**src/rtl/lsu_mem_ctrl.sv**
```systemverilog
// Load/store unit: turns an execute-stage memory access into one request/ack
// transaction on the data bus and returns aligned, extended load data.
module lsu_mem_ctrl #(
    parameter int unsigned TIMEOUT_CYCLES = 255
) (
    input  logic        clk,
    input  logic        rst_n,
    input  logic        req_valid,
    input  logic        mem_read,
    input  logic        mem_write,
    input  logic [2:0]  funct3,
    input  logic [31:0] addr,
    input  logic [31:0] wdata,
    output logic        req_ready,
    output logic        stall,
    output logic        resp_valid,
    output logic [31:0] rdata,
    output logic [1:0]  fault,
    output logic        bus_req,
    output logic        bus_we,
    output logic [31:0] bus_addr,
    output logic [3:0]  bus_be,
    output logic [31:0] bus_wdata,
    input  logic        bus_ack,
    input  logic        bus_err,
    input  logic [31:0] bus_rdata
);

    typedef enum logic [1:0] {
        IDLE = 2'd0,
        REQ  = 2'd1,
        RESP = 2'd2
    } state_t;

    localparam logic [8:0] TIMEOUT_LIM = 9'(TIMEOUT_CYCLES);

    localparam logic [1:0] FAULT_OK      = 2'b00;
    localparam logic [1:0] FAULT_ILLEGAL = 2'b01;
    localparam logic [1:0] FAULT_BUS     = 2'b10;
    localparam logic [1:0] FAULT_TIMEOUT = 2'b11;

    function automatic logic access_legal(input logic rd, input logic wr,
                                          input logic [2:0] f3, input logic [1:0] a);
        logic ok;
        ok = 1'b0;
        if (rd && wr) begin
            ok = 1'b0;
        end else begin
            case (f3)
                3'b000:  ok = 1'b1;
                3'b001:  ok = ~a[0];
                3'b010:  ok = (a == 2'b00);
                3'b100:  ok = rd;
                3'b101:  ok = rd & ~a[0];
                default: ok = 1'b0;
            endcase
        end
        return ok;
    endfunction

    function automatic logic [3:0] lane_enables(input logic [2:0] f3, input logic [1:0] a);
        logic [3:0] be;
        case (f3[1:0])
            2'b00:   be = 4'b0001 << a;
            2'b01:   be = 4'b0011 << a;
            2'b10:   be = 4'b1111;
            default: be = 4'b0000;
        endcase
        return be;
    endfunction

    function automatic logic [31:0] lane_replicate(input logic [2:0] f3, input logic [31:0] w);
        logic [31:0] r;
        case (f3[1:0])
            2'b00:   r = {4{w[7:0]}};
            2'b01:   r = {2{w[15:0]}};
            default: r = w;
        endcase
        return r;
    endfunction

    function automatic logic [31:0] load_extract(input logic [2:0] f3, input logic [1:0] off,
                                                 input logic [31:0] word);
        logic [31:0] sh;
        logic [31:0] r;
        sh = word >> {off, 3'b000};
        case (f3)
            3'b000:  r = {{24{sh[7]}}, sh[7:0]};
            3'b001:  r = {{16{sh[15]}}, sh[15:0]};
            3'b100:  r = {24'd0, sh[7:0]};
            3'b101:  r = {16'd0, sh[15:0]};
            default: r = sh;
        endcase
        return r;
    endfunction

    state_t      state_q, state_d;
    logic [7:0]  cnt_q, cnt_d;
    logic [8:0]  cnt_inc;
    logic        is_load_q, is_load_d;
    logic [2:0]  funct3_q, funct3_d;
    logic [1:0]  off_q, off_d;
    logic        resp_valid_q, resp_valid_d;
    logic [31:0] rdata_q, rdata_d;
    logic [1:0]  fault_q, fault_d;
    logic        bus_req_q, bus_req_d;
    logic        bus_we_q, bus_we_d;
    logic [31:0] bus_addr_q, bus_addr_d;
    logic [3:0]  bus_be_q, bus_be_d;
    logic [31:0] bus_wdata_q, bus_wdata_d;
    logic        access;

    assign access  = req_valid & (mem_read | mem_write);
    assign cnt_inc = {1'b0, cnt_q} + 9'd1;

    // Next-state and registered-output computation for the transaction FSM.
    always_comb begin
        state_d      = state_q;
        cnt_d        = cnt_q;
        is_load_d    = is_load_q;
        funct3_d     = funct3_q;
        off_d        = off_q;
        resp_valid_d = 1'b0;
        rdata_d      = rdata_q;
        fault_d      = fault_q;
        bus_req_d    = bus_req_q;
        bus_we_d     = bus_we_q;
        bus_addr_d   = bus_addr_q;
        bus_be_d     = bus_be_q;
        bus_wdata_d  = bus_wdata_q;
        case (state_q)
            IDLE: begin
                if (access) begin
                    rdata_d = 32'd0;
                    if (access_legal(mem_read, mem_write, funct3, addr[1:0])) begin
                        state_d     = REQ;
                        cnt_d       = 8'd0;
                        is_load_d   = mem_read;
                        funct3_d    = funct3;
                        off_d       = addr[1:0];
                        fault_d     = FAULT_OK;
                        bus_req_d   = 1'b1;
                        bus_we_d    = mem_write;
                        bus_addr_d  = {addr[31:2], 2'b00};
                        bus_be_d    = lane_enables(funct3, addr[1:0]);
                        bus_wdata_d = lane_replicate(funct3, wdata);
                    end else begin
                        // Illegal accesses never touch the bus.
                        state_d      = RESP;
                        fault_d      = FAULT_ILLEGAL;
                        resp_valid_d = 1'b1;
                    end
                end else begin
                    state_d = IDLE;
                end
            end
            REQ: begin
                if (bus_ack) begin
                    state_d      = RESP;
                    bus_req_d    = 1'b0;
                    resp_valid_d = 1'b1;
                    if (bus_err) begin
                        fault_d = FAULT_BUS;
                        rdata_d = 32'd0;
                    end else begin
                        fault_d = FAULT_OK;
                        rdata_d = is_load_q ? load_extract(funct3_q, off_q, bus_rdata) : 32'd0;
                    end
                end else if (cnt_inc >= TIMEOUT_LIM) begin
                    state_d      = RESP;
                    cnt_d        = cnt_inc[7:0];
                    bus_req_d    = 1'b0;
                    resp_valid_d = 1'b1;
                    fault_d      = FAULT_TIMEOUT;
                    rdata_d      = 32'd0;
                end else begin
                    cnt_d = cnt_inc[7:0];
                end
            end
            RESP: begin
                state_d = IDLE;
            end
            default: begin
                state_d   = IDLE;
                bus_req_d = 1'b0;
            end
        endcase
    end

    // State and output registers with synchronous active-low reset.
    always_ff @(posedge clk) begin
        if (!rst_n) begin
            state_q      <= IDLE;
            cnt_q        <= 8'd0;
            is_load_q    <= 1'b0;
            funct3_q     <= 3'd0;
            off_q        <= 2'd0;
            resp_valid_q <= 1'b0;
            rdata_q      <= 32'd0;
            fault_q      <= FAULT_OK;
            bus_req_q    <= 1'b0;
            bus_we_q     <= 1'b0;
            bus_addr_q   <= 32'd0;
            bus_be_q     <= 4'd0;
            bus_wdata_q  <= 32'd0;
        end else begin
            state_q      <= state_d;
            cnt_q        <= cnt_d;
            is_load_q    <= is_load_d;
            funct3_q     <= funct3_d;
            off_q        <= off_d;
            resp_valid_q <= resp_valid_d;
            rdata_q      <= rdata_d;
            fault_q      <= fault_d;
            bus_req_q    <= bus_req_d;
            bus_we_q     <= bus_we_d;
            bus_addr_q   <= bus_addr_d;
            bus_be_q     <= bus_be_d;
            bus_wdata_q  <= bus_wdata_d;
        end
    end

    // Stall must cover the accept cycle itself, so it looks at the live request.
    assign req_ready  = (state_q == IDLE);
    assign stall      = (state_q == REQ) | ((state_q == IDLE) & access);
    assign resp_valid = resp_valid_q;
    assign rdata      = rdata_q;
    assign fault      = fault_q;
    assign bus_req    = bus_req_q;
    assign bus_we     = bus_we_q;
    assign bus_addr   = bus_addr_q;
    assign bus_be     = bus_be_q;
    assign bus_wdata  = bus_wdata_q;

endmodule

```
**config.mk**
```make
export PLATFORM = ihp-sg13g2
export DESIGN_NAME = lsu_mem_ctrl
export DESIGN_NICKNAME = d
export VERILOG_FILES = /design/src/rtl/lsu_mem_ctrl.sv
export SDC_FILE = /design/constraint.sdc
export NUM_CORES = 1
export LEC_CHECK = 0
export BUFFER_PORTS_ARGS = -buffer_cell sg13g2_buf_2
export CAP_MARGIN = 5
export CORE_MARGIN = 22
export CORE_UTILIZATION = 58
export CTS_CLUSTER_DIAMETER = 200
export DETAILED_ROUTE_END_ITERATION = 8
export PLACE_DENSITY_LB_ADDON = 0.08
export SLEW_MARGIN = 20
export SYNTH_ARGS = -nofsm -noshare
export SYNTH_HDL_FRONTEND = slang
export SYNTH_SLANG_ARGS = --single-unit
export TNS_END_PERCENT = 5
```
**constraint.sdc**
```tcl
create_clock -name clk -period 1.8 [get_ports clk]
set_clock_uncertainty 0.1 [all_clocks]
set_input_delay 0.09 -clock clk [delete_from_list [all_inputs] [get_ports clk]]
set_output_delay 0.09 -clock clk [all_outputs]
set_load 0.005 [all_outputs]
```
==> metrics.txt, run 1 <==
Sw Ratio=~18%; maximum root-to-sink buffer count=3; Metal3 WL post-DR=15.2 mm; area delta synth->final=45.3%; Crit-path slowest cell=dlygate4sd3_1; HP Class=in -> reg; Placed Area=between 15000 and 20000 um^2; wire per inst=slightly above 30 um; IO Pins=around 210; Crit path buffers/inverters=3; status=finished with violations; area leader, netlist=dfrbpq_1; Final ANT Viol Nets=0; mean post-synth cell area=about 17 um^2; setup repair after global routing missed its margin=false; Clk Latency, worst-skew pair=0.36 ns; wire length on Metal4=2.45 mm; Synth Register Bits=around 120; first-pass GRT wire length=between 50 and 60 mm; Psw=roughly 1.5 mW; n_taps=0; Core ar.=roughly 21000 um^2; Setup-failing EPs final=0; worst-margin pin slew=roughly 0.44 ns; share of layout cells above drive strength 1=a little over a fifth; initial antenna violation count=0; Gate power share=under 10%; crit path cell chain=buf_1 > buf_1 > mux2_1 > dlygate4sd3_1 > mux2_1 > nand2_1 > o21ai_1; clock root cell=buf_8; drt drc=0; Synthesis Warnings=1; crit end category=flop; wire length on Metal2=around 19 mm; largest net degree at the start of global routing=17; CP Class=reg -> reg; post-synth cell types=33; count of max-cap constraint violations=0; width of the die=192 um; fin crit share=98.0%; setup bufs post-CTS=0; sequential share of power=between 40% and 50%; Pins Over Slew Limit=0; failing checks=fanout limit; cell area after synthesis=between 10000 and 15000 um^2; DPL Wire Length=23.2 mm; drt pass-1 iters=5; leakage power=362 nW; crit path time final=approximately 1.8 ns; RePlAce Congestion=0.587; crit-path max FO=6; VDD IR max=5.40 mV; clock transition at the registers of the reported paths=0.02 ns; die area=between 30000 and 40000 um^2; die height=around 190 um; Initial Util=between 50% and 60%; Power Density=between 400 and 500 nW/um^2; slowest stage delay, CP=a little under 0.4 ns; Sink Count=about 120; nets=1320; Num CTS Buffers=49; remaining global-route overflow=0; setup tns final=0 ns; endpoints failing hold=0; ANT cells=0; Seq/Total Area, Yosys=~46%; via count=7116; total track usage=around an eighth; routed wire length=~37 mm; max-fanout violation count=1; initial DRC count=a little under 600; Syn Inst Count=around 720; worst path required time=around 1.9 ns; Internal Power=between 6 and 7 mW; Via density=just under 6; delay-heaviest family, CP=buffers and inverters; H-tree Lvls=5; startpoint types=flop; Slew headroom=82.3%; Clock Power Share=~46%; Critical Path AT=around 1.9 ns; fmax=about 570 MHz; Rows=38; vias in the first global route=7244; TritonCTS clock tree=built; Finished Cell Area=18400 um^2; Buffers on Ports=210; main area contributors after synthesis=dfrbpq_1 (46%), mux2_1 (17%), and2_1 (8.7%), a21oi_1 (2.9%), o21ai_1 (2.8%); post-synth top area share=46.1%
## cell type report
class	instances	area (um^2)
Tie cell	121	878
Multi-Input combinational cell	518	5950
Inverter	17	92.5
Timing Repair Buffer	388	4080
Sequential cell	119	5830
Fill cell	646	2790
Clock inverter	9	49.0
Clock buffer	49	1500
## stage by stage
step | cells | hold WS [ns] | setup slack, ns | util, % | power (mW)
after CTS | 1221 | 0.00654 | 0.0759 | 86.8 | 8.07
after floorplan | 843 | 0.111 | 0.601 | - | 4.07
after global routing | 1221 | 0.0183 | 0.00510 | 86.8 | 8.36
after detailed placement | 1067 | 0.189 | 0.314 | 72.1 | 4.26
final | 1221 | 0.0248 | 0.0362 | 86.8 | 8.16
after global placement | 1067 | 0.181 | 0.335 | 72.1 | 4.25
## registers in the layout, summed over array words and instances (netlist names)
name	count
bus_wdata	32
rdata	32
bus_addr	30
cnt_q	8
bus_be	4
funct3_q	3
fault	2
off_q	2
state_q	2
bus_req	1
bus_we	1
is_load_q	1
resp_valid	1
## per-layer routing
metal | global-route usage (%) | up-vias | share of wire (%)
Metal1 | - | 3452 | -
Metal2 | 34.3 | 3326 | 52
Metal3 | 19.5 | 336 | 41
Metal4 | 1.42 | 2 | 6.6
Metal5 | 0 | - | 0.13
## cell usage after synthesis
cell type / number
nor3_1: 14
nand4_1: 27
or2_1: 4
buf_1: 34
buf_2: 14
a22oi_1: 1
a21oi_2: 1
dfrbpq_1: 119
and3_1: 1
nor2b_1: 20
and2_1: 121
nor2_1: 16
nand2b_1: 16
nand2b_2: 1
mux2_1: 122
tiehi: 1
a221oi_1: 3
a21o_1: 2
nor3_2: 1
nor4_1: 3
a21oi_1: 41
or3_1: 5
nand2_1: 40
inv_1: 17
mux4_1: 2
buf_4: 9
tielo: 1
nand3_1: 23
buf_8: 11
or4_1: 3
o21ai_1: 39
nand3b_1: 11
nor4_2: 1
## power by group through the flow
stage          registers [mW]  clock network (mW)  logic [mW]
2_1_floorplan            3.71                   0       0.359
3_3_place_gp             3.71                   0       0.538
3_5_place_dp             3.72                   0       0.544
4_1_cts                  3.69                3.70       0.682
5_1_grt                  3.69                3.89       0.778
6_report                 3.69                3.74       0.726
## cell families (layout without fill, tap and decap cells)
group	Yosys count	after routing	synth area share, %
other	2	121	0.115
buffers and inverters	85	463	6.77
muxes	124	124	18.1
and+or+nand+nor	307	307	22.5
AOI/OAI and AO/OA	87	87	6.48
DFF	119	119	46.1
## worst register-to-register path, delay by kind of cell, from the launching register on
family / cells / stage delay (ns)
compound gates: 1 / 0.07
flops: 1 / 0.24
simple gates: 1 / 0.06
mux: 2 / 0.35
buf+inv: 3 / 0.82
## placed cells by master, fill, tap and decap left out
| cell | instances |
|---|---|
| a21o_1 | 2 |
| tielo | 2 |
| nand2b_2 | 1 |
| nor2b_1 | 20 |
| mux2_1 | 122 |
| dfrbpq_1 | 119 |
| or3_1 | 5 |
| nand3b_1 | 11 |
| nor4_2 | 1 |
| mux4_1 | 2 |
| nor4_1 | 3 |
| or2_1 | 4 |
| nand2_1 | 40 |
| nand2b_1 | 16 |
| buf_8 | 33 |
| a21oi_1 | 41 |
| a22oi_1 | 1 |
| dlygate4sd3_1 | 96 |
| nor3_2 | 1 |
| or4_1 | 3 |
| buf_1 | 78 |
| buf_16 | 16 |
| and2_1 | 121 |
| nand3_1 | 23 |
| and3_1 | 1 |
| buf_2 | 214 |
| a221oi_1 | 3 |
| inv_1 | 26 |
| nor3_1 | 14 |
| nand4_1 | 27 |
| o21ai_1 | 39 |
| tiehi | 119 |
| nor2_1 | 16 |
| a21oi_2 | 1 |
## path summary, 6_finish.rpt
kind / from / to / slack, ns / cells past startpoint
setup / recovery: off_q[0] / rdata[5] / 0.04 / 7
hold / removal: bus_err / fault[1] / 0.02 / 4
setup reg to reg: off_q[0] / rdata[5] / 0.04 / 7
hold reg to reg: fault[1] / fault[1] / 0.20 / 2
## timing repair
action,CTS,global route
endpoints found under the hold margin,92,0
setup endpoints to repair,0,1
hold buffers,96,0
gates resized for setup,0,1
Note: power is estimated with default switching activity, not from simulation.
==> run 2: changes to the inputs <==
--- a/config.mk
+++ b/config.mk
@@ -7,11 +7,14 @@
 export LEC_CHECK = 0
 export BUFFER_PORTS_ARGS = -buffer_cell sg13g2_buf_2
 export CAP_MARGIN = 5
+export CORE_ASPECT_RATIO = 0.8
 export CORE_MARGIN = 22
-export CORE_UTILIZATION = 58
+export CORE_UTILIZATION = 59
+export CTS_BUF_LIST = sg13g2_buf_2 sg13g2_buf_4 sg13g2_buf_8
 export CTS_CLUSTER_DIAMETER = 200
 export DETAILED_ROUTE_END_ITERATION = 8
 export PLACE_DENSITY_LB_ADDON = 0.08
+export REMOVE_ABC_BUFFERS = 1
 export SLEW_MARGIN = 20
 export SYNTH_ARGS = -nofsm -noshare
 export SYNTH_HDL_FRONTEND = slang
==> run 2 against run 1 <==
Against the previous run:
- the run still ends with fanout limit unresolved
- routed wire length is 4.9% lower
- critical path depth stayed put
- final cell count shrank 2.6%
- register-to-register slack better by 0.25 ns
- largest power group is now sequential cells
==> metrics.txt, run 2 (synthesis gave the netlist of run 1 again) <==
status=finished with violations (unchanged); failing checks=fanout limit (unchanged); Num CTS Buffers=49 (unchanged); first-pass GRT wire length=51.6 mm (was 54.4 mm); fin crit share=87.4% (was 98.0%); die area=36300 um^2 (was 36700 um^2); max-fanout violation count=1 (unchanged); startpoint types=primary input (was flop); Crit-path slowest cell=dlygate4sd3_1 (unchanged); Initial Util=60.3% (was 59.8%); final worst slack=0.228 ns (was 0.0362 ns); via count=6789 (was 7116); clock root cell=buf_8 (unchanged); Critical Path AT=1.65 ns (was 1.90 ns); area delta synth->final=38.9% (was 45.3%); max layer used=Metal5 (unchanged); clock transition at the registers of the reported paths=0.02 ns (about the same); initial antenna violation count=0 (unchanged); wire length on Metal2=19.2 mm (about the same); width of the die=208 um (was 192 um); slowest stage delay, CP=0.37 ns (was 0.39 ns); HP Class=in -> reg (unchanged); share of layout cells above drive strength 1=22.6% (was 21.9%); setup repair after global routing missed its margin=false (unchanged); nets=1288 (was 1320); Slew headroom=81.1% (was 82.3%); crit path time final=1.57 ns (was 1.76 ns); drt drc=0 (unchanged); count of max-cap constraint violations=0 (unchanged); most frequent cells in the layout=buf_2 (215), mux2_1 (122), and2_1 (121) (was buf_2 (214), mux2_1 (122), and2_1 (121)); wire length on Metal4=1.28 mm (was 2.45 mm); DPL Wire Length=23.7 mm (was 23.2 mm); IO Pins=213 (unchanged); Rows=34 (was 38); largest net degree at the start of global routing=17 (unchanged); initial DRC count=476 (was 582); Power Density=419 nW/um^2 (was 444 nW/um^2); Pins Over Slew Limit=0 (unchanged); drt pass-1 iters=4 (was 5); Clk Latency, worst-skew pair=0.30 ns (was 0.36 ns); Stages on worst setup path=7 (unchanged); crit end category=flop (unchanged); TritonCTS clock tree=built (unchanged); cells on worst reg2reg path=5 (was 7); RePlAce Congestion=0.562 (was 0.587); Sink Count=119 (unchanged); fmax=636 MHz (was 567 MHz); vias in the first global route=6790 (was 7244); maximum root-to-sink buffer count=3 (unchanged); endpoints failing hold=0 (unchanged); WHS Path Cells=4 (unchanged); VDD IR max=6.97 mV (was 5.40 mV); n_taps=0 (unchanged); CP Class=in -> reg (was reg -> reg); Setup-failing EPs final=0 (unchanged); H-tree Lvls=5 (unchanged); crit-path max FO=8 (was 6); worst slack, placed=0.307 ns (was 0.314 ns); most common library cell in the layout ignoring fill and taps=buf_2 (unchanged); Power Total=7.37 mW (was 8.16 mW); remaining global-route overflow=0 (unchanged); worst-margin pin slew=0.475 ns (was 0.445 ns); leakage power=361 nW (was 362 nW); Metal3 WL post-DR=14.6 mm (was 15.2 mm); Core ar.=21000 um^2 (was 21200 um^2); worst path required time=1.88 ns (was 1.94 ns); ANT cells=0 (unchanged); wire per inst=29.5 um (was 30.2 um); delay-heaviest family, CP=buffers and inverters (unchanged); Final ANT Viol Nets=0 (unchanged); die height=175 um (was 192 um); total track usage=12.7% (was 13.4%); Crit path buffers/inverters=3 (unchanged); post-CTS resize count=0 (unchanged); routed wire length=35.1 mm (was 36.9 mm); Via density=5.71 (was 5.83); crit path cell chain=dlygate4sd3_1 > buf_2 > o21ai_1 > or3_1 > a21o_1 > buf_1 > mux2_1 (was buf_1 > buf_1 > mux2_1 > dlygate4sd3_1 > mux2_1 > nand2_1 > o21ai_1); Buffers on Ports=210 (unchanged)
run 2: changes by cell type in the layout (fill, tap and decap cells not counted):
cell / change
buf_1: -7
buf_8: +17
buf_2: +1
buf_16: -16
dlygate4sd3_1: -27
run 2: path summary, 6_finish.rpt:
kind / slack [ns] / start / to
max: 0.23 / mem_read / bus_wdata[14]
min: 0.02 / wdata[14] / bus_wdata[14]
max reg2reg: 0.29 / state_q[0] / rdata[24]
min reg2reg: 0.20 / fault[1] / fault[1]
run 2: worst reg2reg max path, stage by stage, from the launching register on:
cell and delay [ns]:
dfrbpq_1 0.25, nand2b_2 0.18, nor4_2 0.40, buf_2 0.23
nand3b_1 0.14, nand3_1 0.09
run 2: final cells by class:
| cell class | instances | area [um^2] |
|---|---|---|
| clock buffer | 49 | 1160 |
| fill | 784 | 3400 |
| multi-input combinational | 518 | 5950 |
| timing repair buffer | 356 | 3620 |
| inverter | 17 | 92.5 |
| tie | 121 | 878 |
| sequential | 119 | 5830 |
| clock inverter | 9 | 49.0 |
run 2: through the flow:
step	hold WS, ns	TNS (ns)	cell area (um^2)	util, %	instances
CTS	0.000125	0	17500	83.6	1187
global placement	0.183	0	15200	72.7	1062
floorplan	0.0771	-8.34	12800	-	775
detailed placement	0.190	0	15200	72.7	1062
global route	0.0132	0	17600	83.8	1189
finish	0.0194	0	17600	83.8	1189
run 2: report_power, final:
| group | switching, mW | internal [mW] |
|---|---|---|
| clock network | 0.999 | 2.00 |
| logic | 0.315 | 0.358 |
| registers | 0.0262 | 3.67 |
| total | 1.34 | 6.02 |
run 2: what timing repair did:
item                                   in CTS  in global routing
hold buffers                               67                  2
setup buffers                               0                  0
endpoints found under the hold margin      68                  2
run 2: routing by layer:
| metal | GRT usage, % | up-vias |
|---|---|---|
| Metal2 | 33.6 | 3169 |
| Metal4 | 0.170 | 3 |
| Metal3 | 18.7 | 229 |
| Metal1 | - | 3388 |
| Metal5 | 0 | - |
==> run 3: changes to the inputs <==
--- a/config.mk
+++ b/config.mk
@@ -5,11 +5,12 @@
 export SDC_FILE = /design/constraint.sdc
 export NUM_CORES = 1
 export LEC_CHECK = 0
+export ABC_AREA = 1
 export BUFFER_PORTS_ARGS = -buffer_cell sg13g2_buf_2
 export CAP_MARGIN = 5
 export CORE_ASPECT_RATIO = 0.8
 export CORE_MARGIN = 22
-export CORE_UTILIZATION = 59
+export CORE_UTILIZATION = 58
 export CTS_BUF_LIST = sg13g2_buf_2 sg13g2_buf_4 sg13g2_buf_8
 export CTS_CLUSTER_DIAMETER = 200
 export DETAILED_ROUTE_END_ITERATION = 8
==> run 3 against run 2 <==
Against the previous run:
- the run still ends with fanout limit unresolved
- flip-flop and latch count unchanged
- synthesized cell count up 1.8%
- power up 0.11%
- critical path type unchanged
==> metrics.txt, run 3 <==
status=finished with violations (unchanged); failing checks=fanout limit (unchanged); Syn Inst Count=737 (was 724); wire per inst=26.7 um (was 29.5 um); count of max-cap constraint violations=0 (unchanged); crit-path max FO=4 (was 8); Buffers on Ports=210 (unchanged); post-synth top area share=50.5% (was 46.1%); Simple-Gate Fraction of Synth Area=14.3% (was 22.5%); mux share of post-synthesis cell area=0% (was 18.1%); H-tree Lvls=5 (unchanged); DPL Wire Length=21.6 mm (was 23.7 mm); area delta synth->final=45.1% (was 38.9%); WHS=0.0184 ns (was 0.0194 ns); IO Pins=213 (unchanged); most frequent cells in the layout=buf_2 (214), a21oi_1 (129), dfrbpq_1 (119), tiehi (119), o21ai_1 (108) (was buf_2 (215), mux2_1 (122), and2_1 (121)); ANT cells=0 (unchanged); delay-heaviest family, CP=buffers and inverters (unchanged); RePlAce Congestion=0.585 (was 0.562); Crit path buffers/inverters=5 (was 3); WHS Path Cells=5 (was 4); Synth Register Bits=119 (unchanged); top-count cell post-synth=a21oi_1 (was mux2_1); Num CTS Buffers=49 (unchanged); vias in the first global route=7073 (was 6790); fin crit share=96.2% (was 87.4%); nets=1335 (was 1288); HP Class=in -> reg (unchanged); maximum root-to-sink buffer count=3 (unchanged); die area=34300 um^2 (was 36300 um^2); first-pass GRT wire length=50.1 mm (was 51.6 mm); Placed Area=14100 um^2 (was 15200 um^2); reg2reg start=state_q[1] (was state_q[0]); worst path required time=1.88 ns (about the same); reg-to-reg endpoint=bus_be[2] (was rdata[24]); Final ANT Viol Nets=0 (unchanged); initial antenna violation count=0 (unchanged); drt pass-1 iters=5 (was 4); endpoints failing hold=0 (unchanged); setup tns final=0 ns (unchanged); TritonCTS clock tree=built (unchanged); Power Density=440 nW/um^2 (was 419 nW/um^2); Slew headroom=82.4% (was 81.1%); Rows=33 (was 34); via count=6959 (was 6789); remaining global-route overflow=0 (unchanged); clock root cell=buf_8 (unchanged); largest net degree at the start of global routing=17 (unchanged); fmax=578 MHz (was 636 MHz); Post-synth top flop=dfrbpq_1 (unchanged); initial DRC count=510 (was 476); crit path cell chain=dlygate4sd3_1 > buf_2 > nor2_2 > a21oi_1 > o21ai_1 > nand2_2 > nor2_2 > buf_8 > buf_2 > nand4_1 > a21oi_1 > dlygate4sd3_1 (was dlygate4sd3_1 > buf_2 > o21ai_1 > or3_1 > a21o_1 > buf_1 > mux2_1); main area contributors after synthesis=dfrbpq_1 (51%), a21oi_1 (10%), o21ai_1 (8.5%), nand3_1 (3.6%), nand2_1 (3.6%) (was dfrbpq_1 (46%), mux2_1 (17%), and2_1 (8.7%), a21oi_1 (2.9%), o21ai_1 (2.8%)); post-synth cell types=31 (was 33); most common library cell in the layout ignoring fill and taps=buf_2 (unchanged); Seq/Total Area, Yosys=50.5% (was 46.1%); clock transition at the registers of the reported paths=0.02 ns (about the same); Compound-Gate Fraction of Synth Area=24.1% (was 6.48%); Sink Count=119 (unchanged); Finished Cell Area=16700 um^2 (was 17600 um^2); CP Class=in -> reg (unchanged); n_taps=0 (unchanged); Core ar.=19600 um^2 (was 21000 um^2); total track usage=12.8% (was 12.7%); Pins Over Slew Limit=0 (unchanged); Via density=5.63 (was 5.71); filler cell count=682 (was 784); Hold Path Sink=rdata[4] (was bus_wdata[14]); Synthesis Warnings=1 (unchanged); Synth top cells by count=a21oi_1 (129), dfrbpq_1 (119), o21ai_1 (108) (was mux2_1 (122), and2_1 (121), dfrbpq_1 (119)); crit end category=flop (unchanged); startpoint types=primary input (unchanged); width of the die=202 um (was 208 um); die height=170 um (was 175 um); combinational family with the most area after synthesis=compound AO/OA/AOI/OAI gates (was simple AND/OR/NAND/NOR gates); R2R setup slack=0.18 ns (was 0.29 ns); slowest stage delay, CP=0.38 ns (was 0.37 ns); mean post-synth cell area=15.7 um^2 (was 17.5 um^2); crit path time final=1.73 ns (was 1.57 ns); max-fanout violation count=1 (unchanged); area leader, netlist=dfrbpq_1 (unchanged); cells on worst reg2reg path=9 (was 5); Setup-failing EPs final=0 (unchanged); Power Total=7.37 mW (about the same); Critical Path AT=1.81 ns (was 1.65 ns); Initial Util=58.8% (was 60.3%); routed wire length=33.0 mm (was 35.1 mm); worst-margin pin slew=0.442 ns (was 0.475 ns); Crit-path slowest cell=dlygate4sd3_1 (unchanged); Clk Latency, worst-skew pair=0.29 ns (was 0.30 ns); cell area after synthesis=11500 um^2 (was 12700 um^2); leakage power=332 nW (was 361 nW); XOR/XNOR Fraction of Synth Area=0.252% (was 0%); VDD IR max=15.1 mV (was 6.97 mV); setup repair after global routing missed its margin=false (unchanged); hold_sp=bus_rdata[12] (was wdata[14]); drt drc=0 (unchanged); share of layout cells above drive strength 1=25.5% (was 22.6%)
run 3: cell types whose count changed after synthesis, sizes merged, moves of 23 or more:
cell,delta
mux2,-122
and2,-120
a21oi,+115
o21ai,+69
inv,+58
nor2,+44
nand4,-25
nand2,+24
nand3,+23
run 3: what timing repair did:
action | CTS | global route
hold endpoints to repair | 82 | 0
setup buffers | 0 | 3
gates resized for setup | 0 | 6
endpoints found under the setup margin | 0 | 3
hold buffers | 84 | 0
run 3: how the worst max path moves through the flow:
stage / startpoint / endpoint / slack [ns] / cells past startpoint
2_1_floorplan: state_q[1] / bus_be[2] / -2.57 / 8
6_report: funct3[0] / bus_be[2] / 0.07 / 12
4_1_cts: addr[1] / bus_be[2] / 0.02 / 12
3_3_place_gp: cnt_q[0] / rdata[14] / 0.28 / 10
5_1_grt: funct3[0] / bus_be[2] / 0.01 / 12
3_5_place_dp: funct3[1] / bus_wdata[5] / 0.17 / 12
run 3: layer usage:
layer	wire length (um)	GRT usage (%)	vias up
Metal4	2220	1.04	8
Metal5	34	0	-
Metal1	-	-	3457
Metal2	17100	33.9	3167
Metal3	13600	18.6	327
run 3: kinds of logic (layout without fill, tap and decap cells):
kind of cell / after synthesis / count (layout)
compound gates: 282 / 282
simple gates: 199 / 199
buf+inv: 133 / 513
flops: 119 / 119
other cells: 2 / 121
xor+xnor: 2 / 2
run 3: worst register-to-register path: stages, from the launching register on:
cell,delay [ns]
dfrbpq_1,0.20
nor2_1,0.13
nor2b_1,0.17
inv_2,0.05
nor2_2,0.08
buf_8,0.10
buf_2,0.09
nand4_1,0.11
a21oi_1,0.11
dlygate4sd3_1,0.38
run 3: final cells by class:
class | instances | area [um^2] | area share, %
sequential | 119 | 5830 | 34.8
multi-input combinational | 483 | 4470 | 26.7
timing repair buffer | 380 | 3930 | 23.5
clock buffer | 49 | 1160 | 6.90
tie | 121 | 878 | 5.25
inverter | 75 | 425 | 2.54
clock inverter | 9 | 49.0 | 0.293
run 3: metrics by stage:
step | cells | worst slack, ns | utilization [%]
floorplan | 798 | -2.57 | -
global placement | 1091 | 0.282 | 71.9
detailed placement | 1091 | 0.171 | 71.9
CTS | 1233 | 0.0213 | 85.0
global route | 1236 | 0.0106 | 85.2
finish | 1236 | 0.0693 | 85.2
run 3: power by group:
part / switching, mW / internal [mW]
logic: 0.364 / 0.308
registers: 0.0382 / 3.70
clock network: 0.962 / 2.00
